--- src/rtl/riscv_bus_arbiter.sv ---
// Arbitrates one memory slave port between instruction fetch and data access.
// One outstanding transaction; data has priority unless fetch has lost STARVE_LIMIT times in a row.
module riscv_bus_arbiter #(
    parameter int STARVE_LIMIT = 4,
    parameter int AW           = 32,
    parameter int DW           = 32
) (
    input  logic            clk,
    input  logic            rst_n,
    input  logic            i_instr_req,
    input  logic [AW-1:0]   i_instr_addr,
    output logic            o_instr_gnt,
    output logic            o_instr_rvalid,
    output logic [DW-1:0]   o_instr_rdata,
    input  logic            i_data_req,
    input  logic            i_data_we,
    input  logic [DW/8-1:0] i_data_be,
    input  logic [AW-1:0]   i_data_addr,
    input  logic [DW-1:0]   i_data_wdata,
    output logic            o_data_gnt,
    output logic            o_data_rvalid,
    output logic [DW-1:0]   o_data_rdata,
    output logic            o_s_req,
    output logic            o_s_we,
    output logic [DW/8-1:0] o_s_be,
    output logic [AW-1:0]   o_s_addr,
    output logic [DW-1:0]   o_s_wdata,
    input  logic            i_s_gnt,
    input  logic            i_s_rvalid,
    input  logic [DW-1:0]   i_s_rdata,
    output logic            o_owner,
    output logic            o_busy
);
    localparam int BW = DW / 8;
    localparam logic [3:0] LIMIT = 4'(STARVE_LIMIT);

    typedef enum logic [1:0] {IDLE, REQ, RESP} state_t;

    state_t          state;
    logic            owner;
    logic [3:0]      starve_cnt;
    logic            lat_we;
    logic [BW-1:0]   lat_be;
    logic [AW-1:0]   lat_addr;
    logic [DW-1:0]   lat_wdata;

    logic            any_req;
    logic            data_wins;
    logic            win_we;
    logic [BW-1:0]   win_be;
    logic [AW-1:0]   win_addr;
    logic [DW-1:0]   win_wdata;

    // Data wins unless fetch is pending and has already lost LIMIT times.
    assign any_req   = i_instr_req | i_data_req;
    assign data_wins = i_data_req & ((starve_cnt < LIMIT) | ~i_instr_req);
    assign win_we    = data_wins ? i_data_we    : 1'b0;
    assign win_be    = data_wins ? i_data_be    : {BW{1'b1}};
    assign win_addr  = data_wins ? i_data_addr  : i_instr_addr;
    assign win_wdata = data_wins ? i_data_wdata : '0;

    assign o_owner = owner;
    assign o_busy  = (state != IDLE);

    always_comb begin
        o_s_req        = 1'b0;
        o_s_we         = 1'b0;
        o_s_be         = '0;
        o_s_addr       = '0;
        o_s_wdata      = '0;
        o_instr_gnt    = 1'b0;
        o_data_gnt     = 1'b0;
        o_instr_rvalid = 1'b0;
        o_instr_rdata  = '0;
        o_data_rvalid  = 1'b0;
        o_data_rdata   = '0;
        case (state)
            IDLE: begin
                if (any_req) begin
                    o_s_req     = 1'b1;
                    o_s_we      = win_we;
                    o_s_be      = win_be;
                    o_s_addr    = win_addr;
                    o_s_wdata   = win_wdata;
                    o_data_gnt  = i_s_gnt & data_wins;
                    o_instr_gnt = i_s_gnt & ~data_wins;
                end
            end
            REQ: begin
                // Slave sees the fields captured at arbitration, even if the master drops req.
                o_s_req     = 1'b1;
                o_s_we      = lat_we;
                o_s_be      = lat_be;
                o_s_addr    = lat_addr;
                o_s_wdata   = lat_wdata;
                o_data_gnt  = i_s_gnt & owner;
                o_instr_gnt = i_s_gnt & ~owner;
            end
            RESP: begin
                if (i_s_rvalid) begin
                    if (owner) begin
                        o_data_rvalid = 1'b1;
                        o_data_rdata  = i_s_rdata;
                    end else begin
                        o_instr_rvalid = 1'b1;
                        o_instr_rdata  = i_s_rdata;
                    end
                end
            end
            default: ;
        endcase
    end

    always_ff @(posedge clk or negedge rst_n) begin
        if (!rst_n) begin
            state      <= IDLE;
            owner      <= 1'b0;
            starve_cnt <= '0;
            lat_we     <= 1'b0;
            lat_be     <= '0;
            lat_addr   <= '0;
            lat_wdata  <= '0;
        end else begin
            case (state)
                IDLE: begin
                    if (any_req) begin
                        owner     <= data_wins;
                        lat_we    <= win_we;
                        lat_be    <= win_be;
                        lat_addr  <= win_addr;
                        lat_wdata <= win_wdata;
                        state     <= i_s_gnt ? RESP : REQ;
                        if (data_wins && i_instr_req && (starve_cnt < LIMIT))
                            starve_cnt <= starve_cnt + 4'd1;
                        else if (!data_wins && i_s_gnt)
                            starve_cnt <= '0;
                    end
                end
                REQ: begin
                    if (i_s_gnt) begin
                        state <= RESP;
                        if (!owner) starve_cnt <= '0;
                    end
                end
                RESP: begin
                    if (i_s_rvalid) state <= IDLE;
                end
                default: state <= IDLE;
            endcase
        end
    end
endmodule

--- config.mk ---
export PLATFORM = ihp-sg13g2
export DESIGN_NAME = riscv_bus_arbiter
export DESIGN_NICKNAME = d
export VERILOG_FILES = /design/src/rtl/riscv_bus_arbiter.sv
export SDC_FILE = /design/constraint.sdc
export NUM_CORES = 1
export LEC_CHECK = 0
export BUFFER_PORTS_ARGS = -buffer_cell sg13g2_buf_2
export CAP_MARGIN = 20
export CORE_MARGIN = 25
export CORE_UTILIZATION = 51
export DETAILED_ROUTE_END_ITERATION = 16
export PLACE_DENSITY = 0.88
export SYNTH_ARGS = -nofsm -noshare
export SYNTH_HDL_FRONTEND = slang
export SYNTH_SLANG_ARGS = --single-unit
--- constraint.sdc ---
create_clock -name clk -period 2.7 [get_ports clk]
set_clock_uncertainty 0.05 [all_clocks]
set_input_delay 0.27 -clock clk [delete_from_list [all_inputs] [get_ports clk]]
set_output_delay 0.27 -clock clk [all_outputs]
set_load 0.03 [all_outputs]
Word level (Yosys, flattened, before mapping). Index checks and enable logic that the tools add are counted.

Bits in registers: 76. Input bits: 139. Output and inout port bits: 140. Logic and storage cells: 77.

$add $sub $neg: 1. $lt $le $gt $ge: 1. Eq/ne operators: 7. Multiplexer cells: 41. Bitwise gates (word level): 10. Reductions and logical operators: 10.

Operators with widths (count): 2-to-1 mux 32 bit (10); case mux 32 bit (2 select lines) (2); 2-to-1 mux 4 bit (7); case mux 4 bit (2 select lines) (2); 2-to-1 mux 1 bit (11); 2-to-1 mux 2 bit (4); != test 2 bit, second input constant (4); case mux 1 bit (2 select lines) (4); case mux 2 bit (3 select lines) (1); AND 1 bit (5); AND reduction 5 bit (1); adder 4 x 1 -> 4 bit, second input constant (1); < comparator 4 x 3 -> 1 bit, second input constant (1); nonzero test 2 bit (2); logical AND 1 bit (3); != test 3 bit, second input constant (1); inverter 1 bit (3); AND reduction 3 bit (1); equality test 2 x 1 -> 1 bit, second input constant (1); equality test 2 bit, second input constant (1); logical NOT 2 bit (1); OR 1 bit (2); AND reduction 2 bit (1); logical NOT 1 bit (1).

Depth between registers and ports, before layout. Gate-level depths: netlist of the first run.

Word-level depth: 9. Depth in mapped cells: 8. Gate-level depth less buffers: 5.

Worst setup path before layout of the first run. No wires, ideal clock.

Path kind: input to output. From: in i_instr_req. To: out o_s_addr[10]. Arrival: 0.963 ns. Required time: 2.380 ns. Path slack: 1.417 ns. Stages on the path: 6. Path buffers: 2. Cell sequence: nand2_1 > buf_8 > nand2_2 > buf_4 > a22oi_1 > o21ai_1.

Cells in the longest elaborated chain, start to end: 6. Elaborated cells between the ends (all ways): 7. Classes of those cells: 3 x mux; 4 x bitwise.

RTL lines: from (decl) (RTL line 10) `input logic i_instr_req,`; inverter 1 bit (RTL line 56) `assign data_wins = i_data_req & ((starve_cnt < LIMIT) | ~i_instr_req);`; OR 1 bit (RTL line 56); AND 1 bit (RTL line 56); 2-to-1 mux 32 bit (RTL line 59) `assign win_addr = data_wins ? i_data_addr : i_instr_addr;`; 2-to-1 mux 32 bit * (RTL line 79) `if (any_req) begin`; case mux 32 bit (2 select lines) * (RTL line 77) `case (state)`; to (decl) (RTL line 26) `output logic [AW-1:0] o_s_addr,`.

Every way passes the cells marked *; elsewhere a longest branch is shown, timed or not.

Final worst setup path of the first run.
From: reg starve_cnt[2]. To: out o_s_addr[24].

Cells in the longest elaborated chain, start to end: 6.

RTL lines: from (decl) (RTL line 41) `logic [3:0] starve_cnt;`; from (signal assigned) (RTL line 134) `starve_cnt <= starve_cnt + 4'd1;`; < comparator 4 x 3 -> 1 bit (RTL line 56); OR 1 bit (RTL line 56); AND 1 bit (RTL line 56); 2-to-1 mux 32 bit (RTL line 59); 2-to-1 mux 32 bit (RTL line 79); case mux 32 bit (2 select lines) (RTL line 77).

Every way passes these cells.

==> results of run 1 <==
-- logic make-up (layout without fill, tap and decap cells) --
| logic type | after synthesis | in the layout | share of synthesized area |
|---|---|---|---|
| flip-flops | 75 | 75 | 0.433 |
| AO/OA/AOI/OAI | 183 | 183 | 0.222 |
| buffers and inverters | 123 | 452 | 0.151 |
| AND/OR/NAND/NOR | 192 | 192 | 0.193 |
-- per-layer routing --
metal	wire (um)	vias to the layer above	GRT usage
Metal3	9980	150	0.147
Metal1	-	2630	-
Metal5	0	-	0
Metal4	1030	0	0.00629
Metal2	14700	2377	0.287
-- power by group through the flow --
stage          registers (uW)  clock network [uW]  logic [uW]
5_1_grt                  2050                 797        1140
4_1_cts                  2020                 748        1050
2_1_floorplan            2000                   0         751
3_5_place_dp             2040                   0        1050
6_report                 2020                 737        1050
3_3_place_gp             2020                   0        1010
-- sequential cells by signal (all words and copies together), names as in the netlist --
name,count
lat_addr,32
o_owner,1
state,2
starve_cnt,3
lat_we,1
lat_wdata,32
lat_be,4
-- worst paths after layout --
| path | from | endpoint | slack (ns) |
|---|---|---|---|
| max | starve_cnt[2]$_DFFE_PN0P_ | o_s_addr[24] | 0.54 |
| min | i_s_gnt | state[0]$_DFFE_PN0P_ | 0.05 |
| max reg2reg | state[1]$_DFFE_PN0P_ | lat_wdata[23]$_DFFE_PN0P_ | 1.11 |
| min reg2reg | lat_addr[15]$_DFFE_PN0P_ | lat_addr[15]$_DFFE_PN0P_ | 0.24 |
| max in group asynchronous | rst_n | lat_addr[28]$_DFFE_PN0P_ | 1.76 |
| min in group asynchronous | rst_n | lat_wdata[17]$_DFFE_PN0P_ | 0.11 |
-- cells in the final DEF (no fill, tap or decap), drive strengths merged, types with 2 or more instances in the layout --
| cell | n |
|---|---|
| and2 | 98 |
| o21ai | 65 |
| dfrbpq | 75 |
| and3 | 2 |
| a21o | 12 |
| nor3 | 4 |
| a21oi | 7 |
| a22oi | 99 |
| nand2b | 3 |
| buf | 375 |
| nor2b | 4 |
| or2 | 2 |
| nand2 | 69 |
| inv | 77 |
| nor2 | 8 |
-- cell usage after synthesis, drive strengths merged --
library cell	instances	area share
and4	1	0.0017
and2	98	0.10
o21ai	65	0.070
a21o	12	0.018
and3	2	0.0030
dfrbpq	75	0.43
nand3b	1	0.0015
nor2b	4	0.0047
nand2b	3	0.0032
buf	51	0.11
nor2	8	0.0081
inv	72	0.046
nor3	4	0.0043
or2	2	0.0021
a21oi	7	0.0081
nand2	69	0.059
a22oi	99	0.13
-- stage by stage --
stage,instance area [sq um],setup WS [ns]
4_1_cts,11100,0.547
3_3_place_gp,10700,0.870
5_1_grt,11100,0.345
3_5_place_dp,10700,0.763
6_report,11100,0.537
2_1_floorplan,8480,1.42
-- final cells by class --
| cell class | instances | area (sq um) | area share |
|---|---|---|---|
| Sequential cell | 75 | 3670 | 0.331 |
| Multi-Input combinational cell | 375 | 3530 | 0.317 |
| Timing Repair Buffer | 358 | 3110 | 0.279 |
| Clock buffer | 17 | 392 | 0.0353 |
| Inverter | 72 | 392 | 0.0353 |
| Clock inverter | 5 | 27.2 | 0.00245 |
==> results.md, run 1 <==
- RSZ-0062 raised after global routing: false
- Crit-path slowest cell: buf_1
- Setup CP Type: reg -> out
- Max cap viols: 0
- DR pass1 iterations: 5
- Synth Area per Inst: 14.8 sq um
- Max-fanout violation count: 1
- Worst min path class: in -> reg
- Fin util: 0.695
- Worst Reg-to-Reg Cells: 8
- CP Capture Type: output pin
- IO Pins: 279
- Placed Instances: 880
- Yosys reg bits: 75
- Max VDD drop: between 10000 and 15000 uV
- Hpwl dp: about 22 mm
- Crit share post-route: 0.801
- Status: finished, violations left
- Net count after synthesis: slightly above 700
- Synth cell types: 25
- Cell Rows: 33
- # DRC: 0
- Top delay family on crit path: buffers and inverters
- Fill count: ~800
- Cell area after synthesis: roughly 8500 sq um
- Tap Cells: 0
- GRT Total Usage: 0.106
- Die Wd: ~180 um
- Die ar.: ~32000 sq um
- Cell mode on critical path: buf_1
- Clk Latency, worst-skew pair: around 0.33 ns
- Nets: 1038
- Req. time, crit path: between 2 and 2.5 ns
- Post-route ant nets: 0
- Reg power frac: 0.531
- Slew @ Worst Pin: approximately 0.32 ns
- WP data arrival: approximately 1.8 ns
- Power per Cell Area: roughly 340 nW/um^2
- Cts-stage hold buffer count: 0
- Post-cts sizing count: 0
- Leakage power: between 0.3 and 0.4 uW
- Failing checks: fanout limit
- Largest net degree at the start of global routing: 17
- Inserted Clock Buffers: 17
- Max H-tree Level: 4
- TritonCTS clock tree: built
- Routed len/inst: 28.5 um
- Syn-to-layout area delta: 31.0%
- Setup Viol. Count Final: 0
- Net Sw Frac: 0.280
- Buf+Inv Stages, Crit Path: 4
- Initial Util: 0.531
- First-pass GRT wire length: ~37 mm
- Antenna cells: 0
- Vias: between 5k and 6k
- Mapped Cells: approximately 570
- Worst hold margin: about 0.054 ns
- Vias in the first global route: approximately 5.2k
- Power, Total: about 3800 uW
- Critical Path Fanout Max: 8
- Gpl congestion: 0.620
- Worst path cell trace: nand2_1 > buf_1 > nand2_2 > buf_1 > buf_1 > a22oi_1 > o21ai_1 > buf_2
- Core area: roughly 16000 sq um
- Clock share of power: 0.193
- Max Clock Freq: between 400 and 500 MHz
- Share of layout cells above drive strength 1: 0.336
- P_sw: ~1100 uW
- Max-slew violations: 0
- Slew margin rel.: 0.870
- Hold depth: 2
- Post-CTS setup buffer count: 0
- Crit start category: register
- Sum of negative setup slack: 0 ns
- 1st-iter DRT viols: a little over 300
- Combinational cell fraction of total power: 0.276
- Internal power: between 2000 and 3000 uW
- Port Buf Inserts: 278
- Register area share after synthesis: 0.433
- DIE HEIGHT: 179 um
- Final WL: approximately 26 mm
- CTS Buffer Depth: 2
- Synth warn: 1
- Clock transition at path regs: around 0.030 ns
- Vias per cell: 5.72
- Clock sinks: between 70 and 80
- Total grt overflow: 0
- Tmin final: around 2.2 ns
- Non-Filler Instances: approximately 900
- Critical path depth in cells: 8
- Initial antenna violation count: 0
- CTS root buf: buf_4
- Critical Path Max Stage Delay: roughly 0.21 ns
- Hold Vio Cnt, Final: 0
Note: power is estimated with default switching activity, not from simulation.
==> inputs of run 2 (changes only) <==
--- a/config.mk
+++ b/config.mk
@@ -5,12 +5,13 @@
 export SDC_FILE = /design/constraint.sdc
 export NUM_CORES = 1
 export LEC_CHECK = 0
+export ABC_AREA = 1
 export BUFFER_PORTS_ARGS = -buffer_cell sg13g2_buf_2
 export CAP_MARGIN = 20
 export CORE_MARGIN = 25
-export CORE_UTILIZATION = 51
+export CORE_UTILIZATION = 42
 export DETAILED_ROUTE_END_ITERATION = 16
-export PLACE_DENSITY = 0.88
+export PLACE_DENSITY = 0.78
 export SYNTH_ARGS = -nofsm -noshare
 export SYNTH_HDL_FRONTEND = slang
 export SYNTH_SLANG_ARGS = --single-unit
==> constraint.sdc (replaced) <==
create_clock -name clk -period 1.9 [get_ports clk]
set_clock_uncertainty 0.05 [all_clocks]
set_input_delay 0.19 -clock clk [delete_from_list [all_inputs] [get_ports clk]]
set_output_delay 0.19 -clock clk [all_outputs]
set_load 0.03 [all_outputs]
==> results.md, run 2 <==
- Status: finished, violations left
- Failing checks: fanout limit
- Top post-synthesis cells by area: dfrbpq_1, o21ai_1, nand3_1, inv_1, nand2b_1
- Most frequent cells in the layout: buf_2, o21ai_1, inv_1
- Largest net degree at the start of global routing: 17 (unchanged)
- Die Wd: 189 um (+5.9%)
- Wire length on Metal3: 12.0 mm (+20%)
- Cell Rows: 36 (+9.1%)
- Tap Cells: 0 (unchanged)
- Setup CP Type: reg -> out
- Setup Viol. Count Final: 0 (unchanged)
- Clock transition at path regs: 0.03 ns (about the same)
- Reg power frac: 0.450 (-0.081)
- Most numerous cell in the Yosys netlist: o21ai_1
- First-pass GRT wire length: 36.4 mm (-2.5%)
- Sum of negative setup slack: 0 ns (unchanged)
- Critical Path Max Stage Delay: 0.23 ns (+0.02 ns)
- Port Buf Inserts: 278 (unchanged)
- Routed len/inst: 26.1 um (-8.4%)
- Fill count: 1077 (+35%)
- Clk Latency, worst-skew pair: 0.28 ns (-0.05 ns)
- # DRC: 0 (unchanged)
- Nets: 1087 (+4.7%)
- Register area share after synthesis: 0.450 (+0.0164)
- Crit start category: register
- Total grt overflow: 0 (unchanged)
- CTS root buf: buf_8
- Vias per cell: 5.17 (-9.6%)
- IO Pins: 279 (unchanged)
- Max-fanout violation count: 1 (unchanged)
- Max Clock Freq: approximately 560 MHz
- Slew @ Worst Pin: 0.244 ns (-0.0808 ns)
- Initial antenna violation count: 0 (unchanged)
- Mapped Cells: 614 (+7.2%)
- Hpwl dp: 21.3 mm (-4.3%)
- Initial Util: 0.433 (-0.0979)
- Max cap viols: 0 (unchanged)
- Predominant post-synthesis flop cell: dfrbpq_1
- Multi-input logic area: 3350 sq um (-4.9%)
- Synth warn: 1 (unchanged)
- Yosys reg bits: 75 (unchanged)
- Critical Path Fanout Max: 8 (unchanged)
- Die ar.: 35900 sq um (+12%)
- CTS Buffer Depth: 2 (unchanged)
- Worst min path class: in -> reg
- Max-slew violations: 0 (unchanged)
- Cts-stage hold buffer count: 0 (unchanged)
- TritonCTS clock tree: built
- Max VDD drop: 7760 uV (-38%)
- Inserted Clock Buffers: 17 (unchanged)
- P_sw: 1720 uW (+62%)
- Syn-to-layout area delta: 41.4%
- DR pass1 iterations: 4 (-1)
- Net count after synthesis: 753 (+5.8%)
- Synth cell types: 18 (-28%)
- Crit-path slowest cell: dfrbpq_1
- Combinational cell fraction of total power: 0.268 (-0.008)
- Core area: 18900 sq um (+18%)
- Clock sinks: 75 (unchanged)
- Gpl congestion: 0.656 (+5.8%)
- Leading area contributor after synthesis: dfrbpq_1
- Slew margin rel.: 0.903 (+0.0322)
- Power per Cell Area: 548 nW/um^2 (+60%)
- Registers with the most flip-flops: lat_addr x32, lat_wdata x32, lat_be x4
- Share of layout cells above drive strength 1: 0.330 (-0.00574)
- Crit share post-route: 0.939
- Post-route ant nets: 0 (unchanged)
- Commonest non-fill, non-tap cell in the layout: buf_2
- Tmin final: between 1.5 and 2 ns
- Worst path cell trace: nor2_2 > nand2_2 > inv_8 > buf_1 > buf_1 > nand3_1 > o21ai_1 > buf_2
- Clock share of power: 0.282 (+0.089)
- Routed length on Metal2: 12.6 mm (-15%)
- Cell mode on critical path: buf_1
- Max H-tree Level: 4 (unchanged)
- Storage element area: 3670 sq um (unchanged)
- RSZ-0062 raised after global routing: false
- Hold Vio Cnt, Final: 0 (unchanged)
- 1st-iter DRT viols: 293 (-3.6%)
- Placed Instances: 926 (+5.2%)
- Synth Area per Inst: 13.3 sq um (-10%)
- CP Capture Type: output pin
- Metal4 WL post-DR: 306 um (-70%)
- Vias: 4916 (-4.7%)
- Non-Filler Instances: 951 (+5.4%)
- DIE HEIGHT: 189 um (+5.9%)
- Area share of the largest cell type after synthesis: 0.450 (+0.0164)
- Leakage power: 0.531 uW (+38%)
- Vias in the first global route: 5127 (-2.2%)
- Req. time, crit path: 1.66 ns (-0.72 ns)
- Antenna cells: 0 (unchanged)
- Synth top cells by count: o21ai_1, inv_1, dfrbpq_1
- Internal power: 4610 uW (+68%)
- Final WL: 24.9 mm (-3.4%)
- WP data arrival: 1.54 ns (-0.30 ns)
- Net Sw Frac: 0.272 (-0.00732)
- Cell area after synthesis: 8170 sq um (-3.7%)
- GRT Total Usage: 0.0907 (-0.0152)
run 2: cell count changes after synthesis, moves of 61 or more:
cell	change
a22oi_1	-99
and2_1	-98
o21ai_1	+80
nand3_1	+70
nor2_1	+64
nand2b_1	+61
run 2: layer usage:
layer	vias to the layer above	track usage	part of all wire
Metal4	0	0	0.012
Metal2	2174	0.212	0.51
Metal5	-	0	0
Metal3	70	0.156	0.48
Metal1	2672	-	-
run 2: final cells by class:
| type | instances | share of cell area |
|---|---|---|
| inverters | 113 | 0.0543 |
| multi-input cells | 385 | 0.290 |
| clock inverters | 5 | 0.00236 |
| clock buffers | 17 | 0.0648 |
| repair buffers | 356 | 0.270 |
| flip-flops and latches | 75 | 0.318 |
run 2: cells by family after synthesis:
kind of cell | Yosys count | synth area share
AO/OA/AOI/OAI | 147 | 0.163
XOR/XNOR | 2 | 0.00355
buffers and inverters | 154 | 0.141
flip-flops | 75 | 0.450
AND/OR/NAND/NOR | 236 | 0.243
run 2: path summary, 6_finish.rpt:
kind	startpoint	to	slack, ns	cells after the start
setup / recovery	state[1]$_DFFE_PN0P_	o_s_addr[16]	0.12	8
hold / removal	i_data_wdata[15]	lat_wdata[15]$_DFFE_PN0P_	0.03	3
setup reg to reg	state[1]$_DFFE_PN0P_	lat_wdata[26]$_DFFE_PN0P_	0.46	7
hold reg to reg	lat_addr[27]$_DFFE_PN0P_	lat_addr[27]$_DFFE_PN0P_	0.25	2
max in group asynchronous	rst_n	lat_wdata[21]$_DFFE_PN0P_	1.23	3
min in group asynchronous	rst_n	lat_addr[19]$_DFFE_PN0P_	0.10	1
run 2: worst max-delay path, delay by kind of cell (launching register included):
kind / cells / cell delay [ns]
buffers and inverters: 4 / 0.53
flip-flops: 1 / 0.23
AND/OR/NAND/NOR: 3 / 0.45
AO/OA/AOI/OAI: 1 / 0.07
run 2: per-stage QoR:
| step | setup slack [ns] | power [uW] | hold WS, ns | utilization | instance area (sq um) |
|---|---|---|---|---|---|
| global route | 0.00541 | 6610 | 0.0135 | 0.612 | 11600 |
| CTS | 0.0256 | 6360 | 0.0135 | 0.610 | 11500 |
| global placement | 0.306 | 4530 | 0.243 | 0.569 | 10700 |
| floorplan | 0.578 | 3990 | 0.231 | - | 8170 |
| finish | 0.117 | 6330 | 0.0323 | 0.612 | 11600 |
| detailed placement | 0.271 | 4560 | 0.246 | 0.569 | 10700 |
run 2: power groups by stage:
stage | Combinational [uW] | Clock, uW | Sequential [uW]
global placement | 1670 | 0 | 2860
global route | 1870 | 1870 | 2870
CTS | 1700 | 1810 | 2850
floorplan | 1140 | 0 | 2850
detailed placement | 1680 | 0 | 2870
finish | 1700 | 1780 | 2850
run 2: repair_timing:
action,in CTS,in global routing
setup endpoints to repair,0,32
gates resized for setup,0,7
setup buffers,0,3
